File: src/rtl/gemm_pkg.sv
// Shared definitions for the sequential GEMM block: FSM states, width formulas
// and the packed-matrix element offset helper.
package gemm_pkg;

    typedef enum logic [1:0] {
        IDLE = 2'd0,
        RUN  = 2'd1,
        DONE = 2'd2
    } state_t;

    // Accumulator holds a sum of n products of two w-bit values without overflow.
    function automatic int unsigned acc_width(input int unsigned w, input int unsigned n);
        return 2 * w + $clog2(n);
    endfunction

    function automatic int unsigned comb_width(input int unsigned w, input int unsigned n,
                                               input int unsigned cw);
        return acc_width(w, n) + cw + 1;
    endfunction

    // Row-major packing with element [0][0] in the MSBs.
    function automatic int unsigned elem_lsb(input int unsigned n, input int unsigned w,
                                             input int unsigned r, input int unsigned c);
        return ((n * n - 1) - (r * n + c)) * w;
    endfunction

endpackage

File: src/rtl/gemm_mac.sv
// Dual multiply-accumulate with alpha/beta combine; the result is the scaled sum
// including the products presented this cycle, truncated to W bits.
module gemm_mac
    import gemm_pkg::*;
#(
    parameter int unsigned N  = 2,
    parameter int unsigned W  = 8,
    parameter int unsigned CW = 8
) (
    input  logic          clk,
    input  logic          rst_n,
    input  logic          clr_i,
    input  logic          en_i,
    input  logic          last_i,
    input  logic [W-1:0]  a_i,
    input  logic [W-1:0]  b_i,
    input  logic [W-1:0]  c_i,
    input  logic [W-1:0]  d_i,
    input  logic [CW-1:0] alpha_i,
    input  logic [CW-1:0] beta_i,
    output logic [W-1:0]  res_o
);

    localparam int unsigned AW = acc_width(W, N);
    localparam int unsigned MW = comb_width(W, N, CW);

    logic [AW-1:0] acc_ab_q, acc_cd_q;
    logic [AW-1:0] sum_ab, sum_cd;

    assign sum_ab = acc_ab_q + AW'(a_i) * AW'(b_i);
    assign sum_cd = acc_cd_q + AW'(c_i) * AW'(d_i);

    // The last term of a dot product restarts the accumulators for the next element.
    always_ff @(posedge clk or negedge rst_n) begin
        if (!rst_n) begin
            acc_ab_q <= '0;
            acc_cd_q <= '0;
        end else if (clr_i) begin
            acc_ab_q <= '0;
            acc_cd_q <= '0;
        end else if (en_i) begin
            acc_ab_q <= last_i ? '0 : sum_ab;
            acc_cd_q <= last_i ? '0 : sum_cd;
        end
    end

    assign res_o = W'(MW'(alpha_i) * MW'(sum_ab) + MW'(beta_i) * MW'(sum_cd));

endmodule

File: src/rtl/gemm_seq.sv
// Sequential N x N GEMM: Cout = alpha*(A x B) + beta*(C x D), one dual MAC per
// clock, with start/busy/done handshake.
module gemm_seq
    import gemm_pkg::*;
#(
    parameter int unsigned N  = 2,
    parameter int unsigned W  = 8,
    parameter int unsigned CW = 8
) (
    input  logic               clk,
    input  logic               rst_n,
    input  logic               start,
    input  logic [CW-1:0]      alpha,
    input  logic [CW-1:0]      beta,
    input  logic [N*N*W-1:0]   A,
    input  logic [N*N*W-1:0]   B,
    input  logic [N*N*W-1:0]   C,
    input  logic [N*N*W-1:0]   D,
    output logic [N*N*W-1:0]   Cout,
    output logic               busy,
    output logic               done
);

    localparam int unsigned IW = $clog2(N);
    localparam int unsigned MW = N * N * W;
    localparam logic [MW-1:0] EL_MASK = MW'({W{1'b1}});

    state_t state_q, state_d;

    logic [IW-1:0] i_q, j_q, k_q;
    logic [MW-1:0] a_q, b_q, c_q, d_q, res_q, cout_q;
    logic [CW-1:0] alpha_q, beta_q;
    logic          busy_q, busy_d, done_q, done_d;
    logic          accept, step;
    logic          i_last, j_last, k_last;
    logic [31:0]   off_ik, off_kj, off_ij;
    logic [W-1:0]  mac_res;

    assign i_last = (i_q == IW'(N - 1));
    assign j_last = (j_q == IW'(N - 1));
    assign k_last = (k_q == IW'(N - 1));

    assign off_ik = elem_lsb(N, W, 32'(i_q), 32'(k_q));
    assign off_kj = elem_lsb(N, W, 32'(k_q), 32'(j_q));
    assign off_ij = elem_lsb(N, W, 32'(i_q), 32'(j_q));

    // busy stays up through the cycle after DONE so the next start lands at N^3+2.
    always_comb begin
        state_d = state_q;
        accept  = 1'b0;
        step    = 1'b0;
        case (state_q)
            IDLE: begin
                if (start) begin
                    accept  = 1'b1;
                    state_d = RUN;
                end
            end
            RUN: begin
                step = 1'b1;
                if (k_last && j_last && i_last) state_d = DONE;
            end
            DONE:    state_d = IDLE;
            default: state_d = IDLE;
        endcase
        busy_d = (state_d != IDLE) || (state_q == DONE);
        done_d = (state_q == DONE);
    end

    always_ff @(posedge clk or negedge rst_n) begin
        if (!rst_n) begin
            state_q <= IDLE;
            busy_q  <= 1'b0;
            done_q  <= 1'b0;
            cout_q  <= '0;
        end else begin
            state_q <= state_d;
            busy_q  <= busy_d;
            done_q  <= done_d;
            if (state_q == DONE) cout_q <= res_q;
        end
    end

    always_ff @(posedge clk or negedge rst_n) begin
        if (!rst_n) begin
            i_q     <= '0;
            j_q     <= '0;
            k_q     <= '0;
            a_q     <= '0;
            b_q     <= '0;
            c_q     <= '0;
            d_q     <= '0;
            alpha_q <= '0;
            beta_q  <= '0;
            res_q   <= '0;
        end else if (accept) begin
            i_q     <= '0;
            j_q     <= '0;
            k_q     <= '0;
            a_q     <= A;
            b_q     <= B;
            c_q     <= C;
            d_q     <= D;
            alpha_q <= alpha;
            beta_q  <= beta;
        end else if (step) begin
            if (k_last) begin
                k_q   <= '0;
                res_q <= (res_q & ~(EL_MASK << off_ij)) | (MW'(mac_res) << off_ij);
                if (j_last) begin
                    j_q <= '0;
                    i_q <= i_last ? '0 : i_q + 1'b1;
                end else begin
                    j_q <= j_q + 1'b1;
                end
            end else begin
                k_q <= k_q + 1'b1;
            end
        end
    end

    gemm_mac #(
        .N  (N),
        .W  (W),
        .CW (CW)
    ) u_mac (
        .clk     (clk),
        .rst_n   (rst_n),
        .clr_i   (accept),
        .en_i    (step),
        .last_i  (k_last),
        .a_i     (W'(a_q >> off_ik)),
        .b_i     (W'(b_q >> off_kj)),
        .c_i     (W'(c_q >> off_ik)),
        .d_i     (W'(d_q >> off_kj)),
        .alpha_i (alpha_q),
        .beta_i  (beta_q),
        .res_o   (mac_res)
    );

    assign Cout = cout_q;
    assign busy = busy_q;
    assign done = done_q;

endmodule

File: config.mk
export PLATFORM = ihp-sg13g2
export DESIGN_NAME = gemm_seq
export DESIGN_NICKNAME = d
export VERILOG_FILES = /design/src/rtl/gemm_pkg.sv /design/src/rtl/gemm_mac.sv /design/src/rtl/gemm_seq.sv
export SDC_FILE = /design/constraint.sdc
export NUM_CORES = 1
export LEC_CHECK = 0
export BUFFER_PORTS_ARGS = -buffer_cell sg13g2_buf_2
export CAP_MARGIN = 25
export CORE_ASPECT_RATIO = 0.9
export CORE_MARGIN = 20
export CORE_UTILIZATION = 45
export DETAILED_ROUTE_END_ITERATION = 10
export SKIP_CTS_REPAIR_TIMING = 1
export SYNTH_ARGS = -nofsm -noshare
export SYNTH_HDL_FRONTEND = slang
export SYNTH_SLANG_ARGS = --single-unit
File: constraint.sdc
create_clock -name clk -period 8.64 [get_ports clk]
set_input_delay 1.728 -clock clk [delete_from_list [all_inputs] [get_ports clk]]
set_output_delay 1.728 -clock clk [all_outputs]
set_load 0.1 [all_outputs]
Word level (Yosys, flattened, before mapping)
Index checks and enable logic that the tools add are counted.

operators by class
  $add $sub $neg = 12
  multipliers = 4
  divide/modulo/power cells = 0
  magnitude comparators = 0
  equality and inequality tests = 2
  shift operators = 6
  multiplexer cells = 24
  bitwise gates (word level) = 4
  reduce and logical (&&, ||, !) cells = 11

operators by type and width
  kind                                                 count
  right shift 32 x 32 -> 8 bit                         4
  two-way mux 17 bit                                   6
  adder 17 x 16 -> 17 bit                              2
  multiplier 8 x 17 -> 8 bit                           2
  AND 32 bit                                           1
  multiplier 8 x 8 -> 16 bit                           2
  inverter 32 bit                                      1
  bitwise OR 32 bit                                    1
  left shift 8 x 32 -> 32 bit                          1
  left shift 8 x 32 -> 32 bit, first input constant    1
  two-way mux 1 bit                                    15
  subtractor 2 x 3 -> 4 bit, first input constant      3
  adder 2 x 1 -> 3 bit                                 3
  adder 8 bit                                          1
  nonzero test 2 bit                                   4
  AND reduction 3 bit                                  2
  two-way mux 2 bit                                    2
  case mux 2 bit (2 select lines)                      1
  adder 1 bit, second input constant                   3
  equality test 2 x 1 -> 1 bit, second input constant  1
  equality test 2 bit, second input constant           1
  logical AND 1 bit                                    2
  logical NOT 2 bit                                    1
  AND reduction 2 bit                                  1
  2 further kinds                                      2

storage, ports and cells
  register bits = 249
  bits in latches = 0
  RAM bits = 0
  memory bits (read-only) = 0
  bits of input ports = 147
  output and inout bits = 34
  logic and storage cells = 79
  memories = 0

Depth between registers and ports, before layout
Gate-level depths: netlist of the first run.

  depth in word-level cells = 9
  mapped depth = 32
  depth with buffers taken out = 21

Hierarchy
A second synthesis of the first run with hierarchy kept.

unflattened totals
  cells, all modules = 1493
  area total of the unflattened synthesis = 27020.7 sq um

by module, submodules not included
  module    times used  cells an instance  area each (sq um)  seq. area each (sq um)
  gemm_seq  1           521                16394.9            10532.6
  gemm_mac  1           972                10625.8            783.8

Worst setup path after synthesis of the first run
OpenSTA, ideal clock, no wires.

  path kind = register -> register
  from = register j_q (netlist: j_last)
  to = register res_q[23]
  setup time = 0.130 ns
  arrival time = 3.655 ns
  required time = 8.510 ns
  slack = 4.856 ns
  cell stages (with the launch flop) = 30
  buffers on the path = 8
  clock period less this slack = 3.784 ns
  cells stage by stage = dfrbpq_1 buf_8 buf_8 mux4_1 buf_8 a21o_2 nand3_1 buf_2 a22oi_1 nor4_2 xnor2_1 xnor2_1 buf_4 a221oi_1 buf_4 nor4_2 and2_1 buf_2 a21o_1 buf_4 or2_1 a21oi_1 nor4_1 xnor2_1 xnor2_1 xnor2_1 nand4_1 nand4_1 xnor2_1 a21oi_1

between the ends
  longest elaborated chain between the ends = 9
  elaborated cells on any way between the ends = 18
  classes of those cells = add/sub: 7; mul: 4; shift: 4; bitwise: 3

ends and longest elaborated chain
  element                                                 RTL line                          text
  from (decl)                                             gemm_seq.sv:30                    logic [IW-1:0] i_q, j_q, k_q;
  from (signal assigned)                                  gemm_seq.sv:114                   j_q <= j_q + 1'b1;
  adder 2 x 1 -> 3 bit                                    gemm_pkg.sv:24                    return ((n * n - 1) - (r * n + c)) * w;
  subtractor 2 x 3 -> 4 bit                               gemm_pkg.sv:24
  right shift 32 x 32 -> 8 bit, on equally long branches  gemm_seq.sv:133, gemm_seq.sv:135
  multiplier 8 x 8 -> 16 bit, on equally long branches    gemm_mac.sv:30, gemm_mac.sv:31
  adder 17 x 16 -> 17 bit, on equally long branches       gemm_mac.sv:30, gemm_mac.sv:31
  multiplier 8 x 17 -> 8 bit                              gemm_mac.sv:47                    assign res_o = W'(MW'(alpha_i) * MW'(sum_ab) + MW'(beta_i) * MW'(sum_cd));
  adder 8 bit                                             gemm_mac.sv:47
  left shift 8 x 32 -> 32 bit                             gemm_seq.sv:109                   res_q <= (res_q & ~(EL_MASK << off_ij)) | (MW'(mac_res) << off_ij);
  bitwise OR 32 bit *                                     gemm_seq.sv:109
  to (signal assigned)                                    gemm_seq.sv:109
  to (decl)                                               gemm_seq.sv:31                    logic [MW-1:0] a_q, b_q, c_q, d_q, res_q, cout_q;

Every way passes the cells marked *; elsewhere a longest branch is shown, timed or not.
A chain may end at the register's enable or synchronous reset.

Worst setup path after layout of the first run
  from = register k_q (netlist: k_last)
  to = register res_q[7]

between the ends
  longest elaborated chain between the ends = 9
  elaborated cells on any way between the ends = 18
  classes of those cells = add/sub: 7; mul: 4; shift: 5; bitwise: 1; reduce/logical: 1

ends and longest elaborated chain
  element                                                 RTL line                        text
  from (decl)                                             gemm_seq.sv:30
  from (signal assigned)                                  gemm_seq.sv:117                 k_q <= k_q + 1'b1;
  adder 2 x 1 -> 3 bit                                    gemm_pkg.sv:24
  subtractor 2 x 3 -> 4 bit                               gemm_pkg.sv:24
  right shift 32 x 32 -> 8 bit, on equally long branches  n/a
  multiplier 8 x 8 -> 16 bit, on equally long branches    gemm_mac.sv:30, gemm_mac.sv:31
  adder 17 x 16 -> 17 bit, on equally long branches       gemm_mac.sv:30, gemm_mac.sv:31
  multiplier 8 x 17 -> 8 bit                              gemm_mac.sv:47
  adder 8 bit                                             gemm_mac.sv:47
  left shift 8 x 32 -> 32 bit                             gemm_seq.sv:109
  bitwise OR 32 bit                                       gemm_seq.sv:109

Parallel ways exist; a longest one is shown, timed or not.

==> metrics.md, run 1 <==
| Metric | Value |
|---|---|
| Worst Hold Margin | 304 ps |
| Aggregate global-route resource usage | 0.0838 |
| CTS HTree Levels | 3 |
| Chip width | 307 um |
| Initial DRC count | 674 |
| Metal2 layer wirelength in the final routing | 27,000 um |
| Root buffer cell | buf_8 |
| Final ANT Viol Nets | 0 |
| First drt pass iteration count | 5 |
| Maxcap violations | 0 |
| Yosys reg bits | 231 |
| Setup crit start kind | register |
| Worst path required time | 8800 ps |
| Final Wtd Congestion | 0.556 |
| Largest family of logic cells by synthesized area | simple AND/OR/NAND/NOR gates |
| Well Taps | 0 |
| Fillers | 3,527 |
| Worst-path fanout max | 8 |
| First-pass GRT wire length | 86,300 um |
| Site row count | 62 |
| Maximum clock rate | 194 MHz |
| Metal3 routed WL | 27,200 um |
| Worst-Margin Slew | 617 ps |
| Routed via count | 12.6k |
| Worst Skew | 27.0 ps |
| Area Overhead vs Synth | 8.77% |
| Final setup viols | 0 |
| Clk sinks | 231 |
| Final Cycle Share | 0.597 |
| Metal4 routed WL | 1510 um |
| CTS clk-pin slew, worst paths | 30 ps |
| Post-synthesis mux area share | 0.163 |
| Outcome | complete, no violations |
| Die H | 280 um |
| Synth Area per Inst | 16.6 um2 |
| Ys Warns | 1 |
| Simple-gate share of the synthesized area | 0.168 |
| Crit Path Category | reg -> reg |
| Sequential element share of the synthesized area | 0.393 |
| Syn Nets | 1,885 |
| CTS buffer count | 38 |
| HP Class | reg -> reg |
| Worst skew pair latency | 310 ps |
| Dominant cell type by area after synthesis | dfrbpq_1 |
| Max-fanout violation count | 0 |
| # IOs | 181 |
| Cell count after synthesis | 1,738 |
| Port Buffer Count | 180 |
| RSZ-0062 raised after global routing | false |
| Final Critical Period | 5160 ps |
| Initial Util | 0.462 |
| Drt drc | 0 |
| Core Area | 62,400 um2 |
| XOR/XNOR Fraction of Synth Area | 0.104 |
| Area contributors post-synth | dfrbpq_1 39%, mux2_1 12%, xnor2_1 8.3% |
| # diodes | 0 |
| Final HPWL DP | 44,700 um |
| Hold Violations, Final | 0 |
| Final Max Slew Viols | 0 |
| Slew headroom | 0.754 |
| CTS tree | built |
| Vias in the first global route | 13.0k |
| Max clock buf depth | 3 |
| Post-Syn Area | 28,800 um2 |
| Grt ovf | 0 |
| Avg WL per Cell | 29.3 um |
| Setup total negative slack | 0 ps |
| Largest net degree at the start of global routing | 9 |
| Die area | 85,900 um2 |
| Share of cells above drive strength 1 | 0.122 |
| Compound-Gate Fraction of Synth Area | 0.101 |
| Vias per cell | 6.60 |
| Initial antenna violation count | 0 |
| Final #Nets | 2,051 |
| Synth top area share | 0.393 |
| Post-Route WL | 55,800 um |
| Unique masters post-synth | 37 |
| Worst EP arrival | 5320 ps |
| Critical Path End Type | register |
-- synthesized netlist by cell type --
| cell type | number |
|---|---|
| mux2_1 | 192 |
| nor2_2 | 2 |
| or3_1 | 14 |
| nor3_2 | 1 |
| buf_2 | 38 |
| and3_2 | 1 |
| and3_1 | 10 |
| buf_8 | 13 |
| nand2b_1 | 29 |
| nor2_1 | 106 |
| nand3b_1 | 6 |
| nand3_1 | 48 |
| buf_1 | 125 |
| a21o_2 | 1 |
| nand4_1 | 23 |
| and4_1 | 11 |
| or2_1 | 16 |
| inv_1 | 53 |
| buf_4 | 14 |
| dfrbpq_1 | 231 |
| nor2b_1 | 16 |
| xnor2_1 | 164 |
| o21ai_1 | 88 |
| a21o_1 | 34 |
| nand2_1 | 181 |
| nor3_1 | 28 |
| xor2_1 | 43 |
| or4_1 | 9 |
| a221oi_1 | 26 |
| a22oi_1 | 50 |
| mux4_1 | 32 |
| nor4_2 | 4 |
| and2_1 | 34 |
| a21oi_1 | 80 |
| nand2_2 | 1 |
| nor4_1 | 13 |
| a21oi_2 | 1 |
-- path summary, 6_finish.rpt --
check,from,endpoint,slack (ps),cells past startpoint
worst max-delay path,k_last,res_q[7],3480,23
worst max register to register,k_last,res_q[7],3480,23
worst min-delay path,res_q[0],res_q[0],300,2
max in group asynchronous,rst_n,Cout[28],5900,5
worst min register to register,res_q[0],res_q[0],300,2
min in group asynchronous,rst_n,a_q[13],1680,1
-- registers in the layout, summed over array words and instances (netlist names), 2 cells and up --
name / cells
u_mac.acc_cd_q: 8
u_mac.acc_ab_q: 8
beta_q: 8
d_q: 32
b_q: 32
state_q: 2
c_q: 32
a_q: 32
res_q: 32
Cout: 32
alpha_q: 8
-- layout by cell type, fill, tap and decap left out, types with 4 or more instances in the layout --
master,count
dfrbpq_1,231
mux2_1,192
nand2_1,181
buf_2,180
xnor2_1,164
buf_1,136
nor2_1,106
o21ai_1,88
a21oi_1,80
inv_1,54
a22oi_1,50
nand3_1,48
xor2_1,43
and2_1,34
a21o_1,34
mux4_1,32
buf_16,32
nand2b_1,29
nor3_1,28
a221oi_1,26
nand4_1,23
nor2b_1,16
or2_1,16
or3_1,14
nor4_1,13
and4_1,11
and3_1,10
or4_1,9
buf_8,9
nand3b_1,6
nor4_2,4
-- metal layers --
| metal | global-route usage | share of wire |
|---|---|---|
| Metal4 | 0.000554 | 0.027 |
| Metal3 | 0.148 | 0.49 |
| Metal2 | 0.190 | 0.48 |
| Metal5 | 0 | 0.00070 |
-- worst max-delay path, stage by stage (launching register included) --
cell,delay [ps]
dfrbpq_1,340
buf_1,350
mux4_1,270
buf_1,170
nand3_1,130
a21o_1,160
a221oi_1,350
xnor2_1,240
nand3_1,190
a21o_1,200
a221oi_1,450
nor2_2,220
or3_1,180
and4_1,120
xnor2_1,110
xnor2_1,230
xor2_1,210
xnor2_1,250
xnor2_1,210
xnor2_1,180
nand4_1,120
nand4_1,90
xnor2_1,170
a21oi_1,100
-- through the flow --
step,std cells,instance area [um2],utilization,setup WS (ps)
after global placement,1864,29700,0.475,3630
after CTS,1906,31400,0.502,3530
after detailed placement,1864,29700,0.475,3560
after floorplan,1738,28800,-,4860
final,1906,31400,0.502,3480
after global routing,1906,31400,0.502,2970
-- cell families after synthesis --
| group | count (synthesis) |
|---|---|
| xor gates and xnor gates | 207 |
| buffers and inverters | 243 |
| muxes | 224 |
| and+or+nand+nor | 553 |
| AOI/OAI and AO/OA | 280 |
| DFF | 231 |
-- area by class of cell --
cell class | instances | area (um2) | area share
flip-flops and latches | 231 | 11300 | 0.361
inverters | 53 | 288 | 0.00920
repair buffers | 316 | 2620 | 0.0836
multi-input cells | 1264 | 15500 | 0.493
clock buffers | 41 | 1660 | 0.0531
clock inverters | 1 | 5.44 | 0.000174
Power of run 1 is not shown: default switching activity piles up to over one toggle a cycle in this logic, so the estimate is an artifact.
==> run 2: changes to the inputs <==
PLACE_DENSITY = 0.67   (was default)
clock period = 4.2 ns   (was 8.64 ns; I/O delays follow)
==> run 2 against run 1 <==
  * Core utilization grew 3.1 points
  * Critical path type unchanged
  * Clock skew down 13 ps
  * First-iteration DRC count down 13%
  * Sequential cell count unchanged
  * Routed wire length is 4.2% higher
  * Global-route usage barely moved
  * Highest routed layer is now Metal4
  * Critical path depth increased by 3
==> metrics.md, run 2 (same netlist as run 1, synthesis figures left out) <==
| Metric | Value |
|---|---|
| Final HPWL DP | 45,900 um |
| Vias in the first global route | 13.1k |
| HP Class | reg -> reg |
| Worst skew pair latency | 300 ps |
| Slew headroom | 0.750 |
| Outcome | complete, no violations |
| Maxcap violations | 0 |
| Max-fanout violation count | 0 |
| Fillers | 3,451 |
| Worst path required time | 4380 ps |
| First drt pass iteration count | 5 |
| Clk sinks | 231 |
| Reg2reg path depth | 26 |
| Largest net degree at the start of global routing | 9 |
| Area Overhead vs Synth | 15.4% |
| Final Cycle Share | 0.947 |
| Reg-to-Reg End | res_q[6] |
| Final Wtd Congestion | 0.561 |
| Most common library cell in the layout ignoring fill and taps | buf_1 |
| Setup crit start kind | register |
| Metal3 routed WL | 27,800 um |
| Core Area | 62,400 um2 |
| Maximum clock rate | 251 MHz |
| Final ANT Viol Nets | 0 |
| CTS tree | built |
| Routed via count | 13.2k |
| Site row count | 62 |
| Worst Hold Margin | 303 ps |
| Final setup viols | 0 |
| Final Critical Period | 3980 ps |
| Initial Util | 0.462 |
| Reg2Reg Launch Point | j_last |
| CTS buffer count | 38 |
| Die area | 85,900 um2 |
| # diodes | 0 |
| Worst-Margin Slew | 626 ps |
| Final Max Slew Viols | 0 |
| Aggregate global-route resource usage | 0.0842 |
| Hold Violations, Final | 0 |
| CTS clk-pin slew, worst paths | 20 ps |
| # IOs | 181 |
| Worst-path fanout max | 8 |
| Hold Path Stages | 2 |
| Chip width | 307 um |
| Final #Nets | 2,247 |
| Crit Path Category | reg -> reg |
| Min-Delay Endpoint | res_q[19] |
| Drt drc | 0 |
| CTS HTree Levels | 3 |
| Post-Route WL | 58,100 um |
| Well Taps | 0 |
| Worst EP arrival | 4150 ps |
| Critical Path End Type | register |
| Metal2 layer wirelength in the final routing | 28,700 um |
| Most frequent cells in the layout | 276 x buf_1, 230 x dfrbpq_1, 215 x buf_2, 191 x mux2_1, 178 x nand2_1 |
| Reg2reg setup slack | 220 ps |
| Worst Skew | 14.1 ps |
| Grt ovf | 0 |
| Initial antenna violation count | 0 |
| First-pass GRT wire length | 86,500 um |
| Max clock buf depth | 3 |
| Avg WL per Cell | 27.6 um |
| Vias per cell | 6.29 |
| Initial DRC count | 589 |
| Share of cells above drive strength 1 | 0.147 |
| Hold_sp | res_q[19] |
| Root buffer cell | buf_8 |
| Port Buffer Count | 180 |
| Metal4 routed WL | 1620 um |
| Die H | 280 um |
run 2: worst max path at each step:
stage | slack (ps) | startpoint | endpoint
final | 220 | j_last | res_q[6]
after global routing | -50 | j_last | res_q[31]
after CTS | -50 | k_last | res_q[15]
after detailed placement | -40 | k_last | res_q[15]
after global placement | 100 | j_last | res_q[31]
after floorplan | 420 | j_last | res_q[23]
run 2: final cells by class:
type                    count  area [um2]  share of cell area
multi-input cells        1264       15600               0.468
clock inverters             1        5.44            0.000164
inverters                  53         288             0.00867
clock buffers              41        1660              0.0500
flip-flops and latches    231       11300               0.340
repair buffers            512        4420               0.133
run 2: metrics by stage:
step / setup WS, ps / utilization / setup TNS (ps) / area, um2 / std cells
CTS: -49.9 / 0.509 / -234 / 31800 / 1956
detailed placement: -37.2 / 0.483 / -137 / 30100 / 1914
floorplan: 416 / - / 0 / 28800 / 1738
finish: 221 / 0.533 / 0 / 33300 / 2102
global placement: 101 / 0.483 / 0 / 30100 / 1914
global route: -53.9 / 0.533 / -185 / 33300 / 2102
run 2: layer usage:
layer / track usage / part of all wire / vias up
Metal4: 0 / 0.028 / 0
Metal2: 0.192 / 0.49 / 6007
Metal3: 0.149 / 0.48 / 296
Metal1: - / - / 6919
Metal5: 0 / 0 / -
run 2: critical path, stage by stage (launching register included):
cell	delay (ps)
dfrbpq_1	180
buf_8	110
buf_16	90
mux4_1	310
buf_1	100
a21oi_1	70
o21ai_1	100
a221oi_1	260
mux2_1	240
a21o_1	130
o21ai_1	100
xnor2_1	210
o21ai_1	170
and3_2	150
buf_1	80
nor2_1	200
nand3_1	180
mux2_1	160
nand3_1	80
nand2_1	70
xnor2_1	160
o21ai_1	150
nand2_1	80
a221oi_1	150
xnor2_1	130
buf_2	120
a21oi_1	70
Power of run 2 is left out for the same reason.
==> run 3: changes to the inputs <==
CORE_MARGIN = 22   (was 20)
TNS_END_PERCENT = 100   (was default)
==> run 3 against run 2 <==
  * Critical path depth is the same
  * Sequential cell count is the same
  * Sequential share of layout area grew 0.45 points
  * Core utilization shrank 1.5 points
  * Clock skew grew 2.3 ps
  * Non-clock buffer count shrank 40
  * Register-to-register slack lost 90 ps
  * Cell area shrank 1.3%
  * Routed wire length is essentially flat
  * Highest routed layer unchanged
  * Fmax shrank 2.1%
==> metrics.md, run 3 (same netlist as run 1, synthesis figures left out) <==
| Metric | Value |
|---|---|
| Outcome | complete, no violations |
| Crit path launch | j_last |
| # IOs | 181 |
| Buf/Inv on CP | 6 |
| Initial DRC count | 619 |
| Worst Hold Margin | 301 ps |
| Worst-path fanout max | 7 |
| Drt drc | 0 |
| Chip width | 311 um |
| Grt ovf | 0 |
| Post-Route WL | 58,100 um |
| Crit Path Category | reg -> reg |
| CTS clk-pin slew, worst paths | 20 ps |
| Port Buffer Count | 180 |
| Final HPWL DP | 46,300 um |
| Slew headroom | 0.696 |
| Max clock buf depth | 3 |
| Aggregate global-route resource usage | 0.0826 |
| Well Taps | 0 |
| Die area | 88,300 um2 |
| Vias in the first global route | 13.4k |
| Reg2reg setup slack | 130 ps |
| Maximum clock rate | 246 MHz |
| Peak per-stage delay on the critical path | 280 ps |
| Vias per cell | 6.40 |
| First-pass GRT wire length | 88,000 um |
| Worst skew pair latency | 300 ps |
| CTS HTree Levels | 3 |
| Site row count | 63 |
| Initial antenna violation count | 0 |
| Maxcap violations | 0 |
| Stages on the worst setup path | 26 |
| Final ANT Viol Nets | 0 |
| Reg2Reg Launch Point | j_last |
| Largest net degree at the start of global routing | 9 |
| Die H | 284 um |
| RSZ-0062 raised after global routing | true |
| Final setup viols | 0 |
| Worst-Margin Slew | 763 ps |
| Max-fanout violation count | 0 |
| Most frequent cells in the layout | 239 x buf_1, 228 x dfrbpq_1, 223 x buf_2, 191 x mux2_1, 178 x nand2_1 |
| Root buffer cell | buf_8 |
| Hold Violations, Final | 0 |
| First drt pass iteration count | 5 |
| HP Class | reg -> reg |
| Cell family with most CP delay | compound AO/OA/AOI/OAI gates |
| Critical Path End Type | register |
| Final #Nets | 2,207 |
| Area Overhead vs Synth | 13.9% |
| Clk sinks | 231 |
| Reg-to-Reg End | res_q[6] |
| CTS buffer count | 38 |
| Core Area | 63,400 um2 |
| Dpl cells | 1,919 |
| Worst Skew | 16.5 ps |
| Critical path destination | res_q[6] |
| Routed via count | 13.2k |
| Final Critical Period | 4070 ps |
| Avg WL per Cell | 28.2 um |
| Share of cells above drive strength 1 | 0.150 |
| Final Max Slew Viols | 0 |
| Worst path required time | 4360 ps |
| Non-Filler Instances | 2,062 |
| Final Wtd Congestion | 0.574 |
| Slowest stage cell on the critical path | mux4_1 |
| Final Cycle Share | 0.968 |
| Setup crit start kind | register |
| # diodes | 0 |
| Worst EP arrival | 4230 ps |
| Reg2reg path depth | 26 |
| Initial Util | 0.454 |
| CTS tree | built |
| Most common library cell in the layout ignoring fill and taps | buf_1 |
==> run 3: changes by cell type in the layout (fill, tap and decap cells not counted), moves of 3 or more <==
| cell | previous run | this run |
|---|---|---|
| buf_2 | 215 | 223 |
| nor4_2 | 9 | 6 |
| buf_8 | 23 | 13 |
| nor4_1 | 8 | 11 |
| buf_1 | 276 | 239 |
==> run 3: area by class of cell <==
class | count | area (um2)
clock inverter | 1 | 5.44
clock buffer | 41 | 1660
sequential | 231 | 11300
multi-input combinational | 1264 | 15600
inverter | 53 | 290
fill | 3522 | 30600
timing repair buffer | 472 | 4000
==> run 3: worst reg2reg max path, stage by stage (launching register included) <==
cell and delay [ps]:
dfrbpq_2 210, buf_8 110, mux4_1 280, buf_1 110, buf_1 70, nand3_1 110, nand3_1 150, a22oi_1 130
nor4_2 200, buf_1 120, xnor2_1 170, xnor2_1 140, a221oi_1 260, nor2_1 150, and2_1 110, a221oi_1 250
buf_1 140, mux2_1 180, nand3_1 80, nand2_1 80, xnor2_1 150, o21ai_1 160, nand2_1 90, a221oi_1 170
xnor2_1 130, buf_2 120, a21oi_1 70
==> run 3: metal layers <==
| layer | global-route usage | wire, um | vias to the layer above |
|---|---|---|---|
| Metal5 | 0 | 0 | - |
| Metal2 | 0.188 | 28900 | 6073 |
| Metal3 | 0.145 | 27800 | 275 |
| Metal4 | 0.00102 | 1490 | 0 |
| Metal1 | - | - | 6842 |
==> run 3: worst min-delay path by stage <==
| stage | start | endpoint | slack, ps | cells after the start |
|---|---|---|---|---|
| 2_1_floorplan | u_mac.acc_cd_q[7] | u_mac.acc_cd_q[7] | 270 | 2 |
| 4_1_cts | res_q[14] | res_q[14] | 300 | 2 |
| 3_5_place_dp | res_q[14] | res_q[14] | 290 | 2 |
| 6_report | res_q[8] | res_q[8] | 300 | 2 |
| 3_3_place_gp | res_q[20] | res_q[20] | 300 | 2 |
| 5_1_grt | d_q[11] | d_q[11] | 320 | 1 |
==> run 3: metrics by stage <==
stage	area [um2]	util	setup TNS, ps	setup slack (ps)
after global placement	30200	0.476	-7.36	-2.57
after floorplan	28800	-	0	416
final	32800	0.518	0	134
after detailed placement	30200	0.476	-697	-136
after CTS	31800	0.502	-886	-167
after global routing	32800	0.518	-1090	-151
Power of run 3 is left out for the same reason.
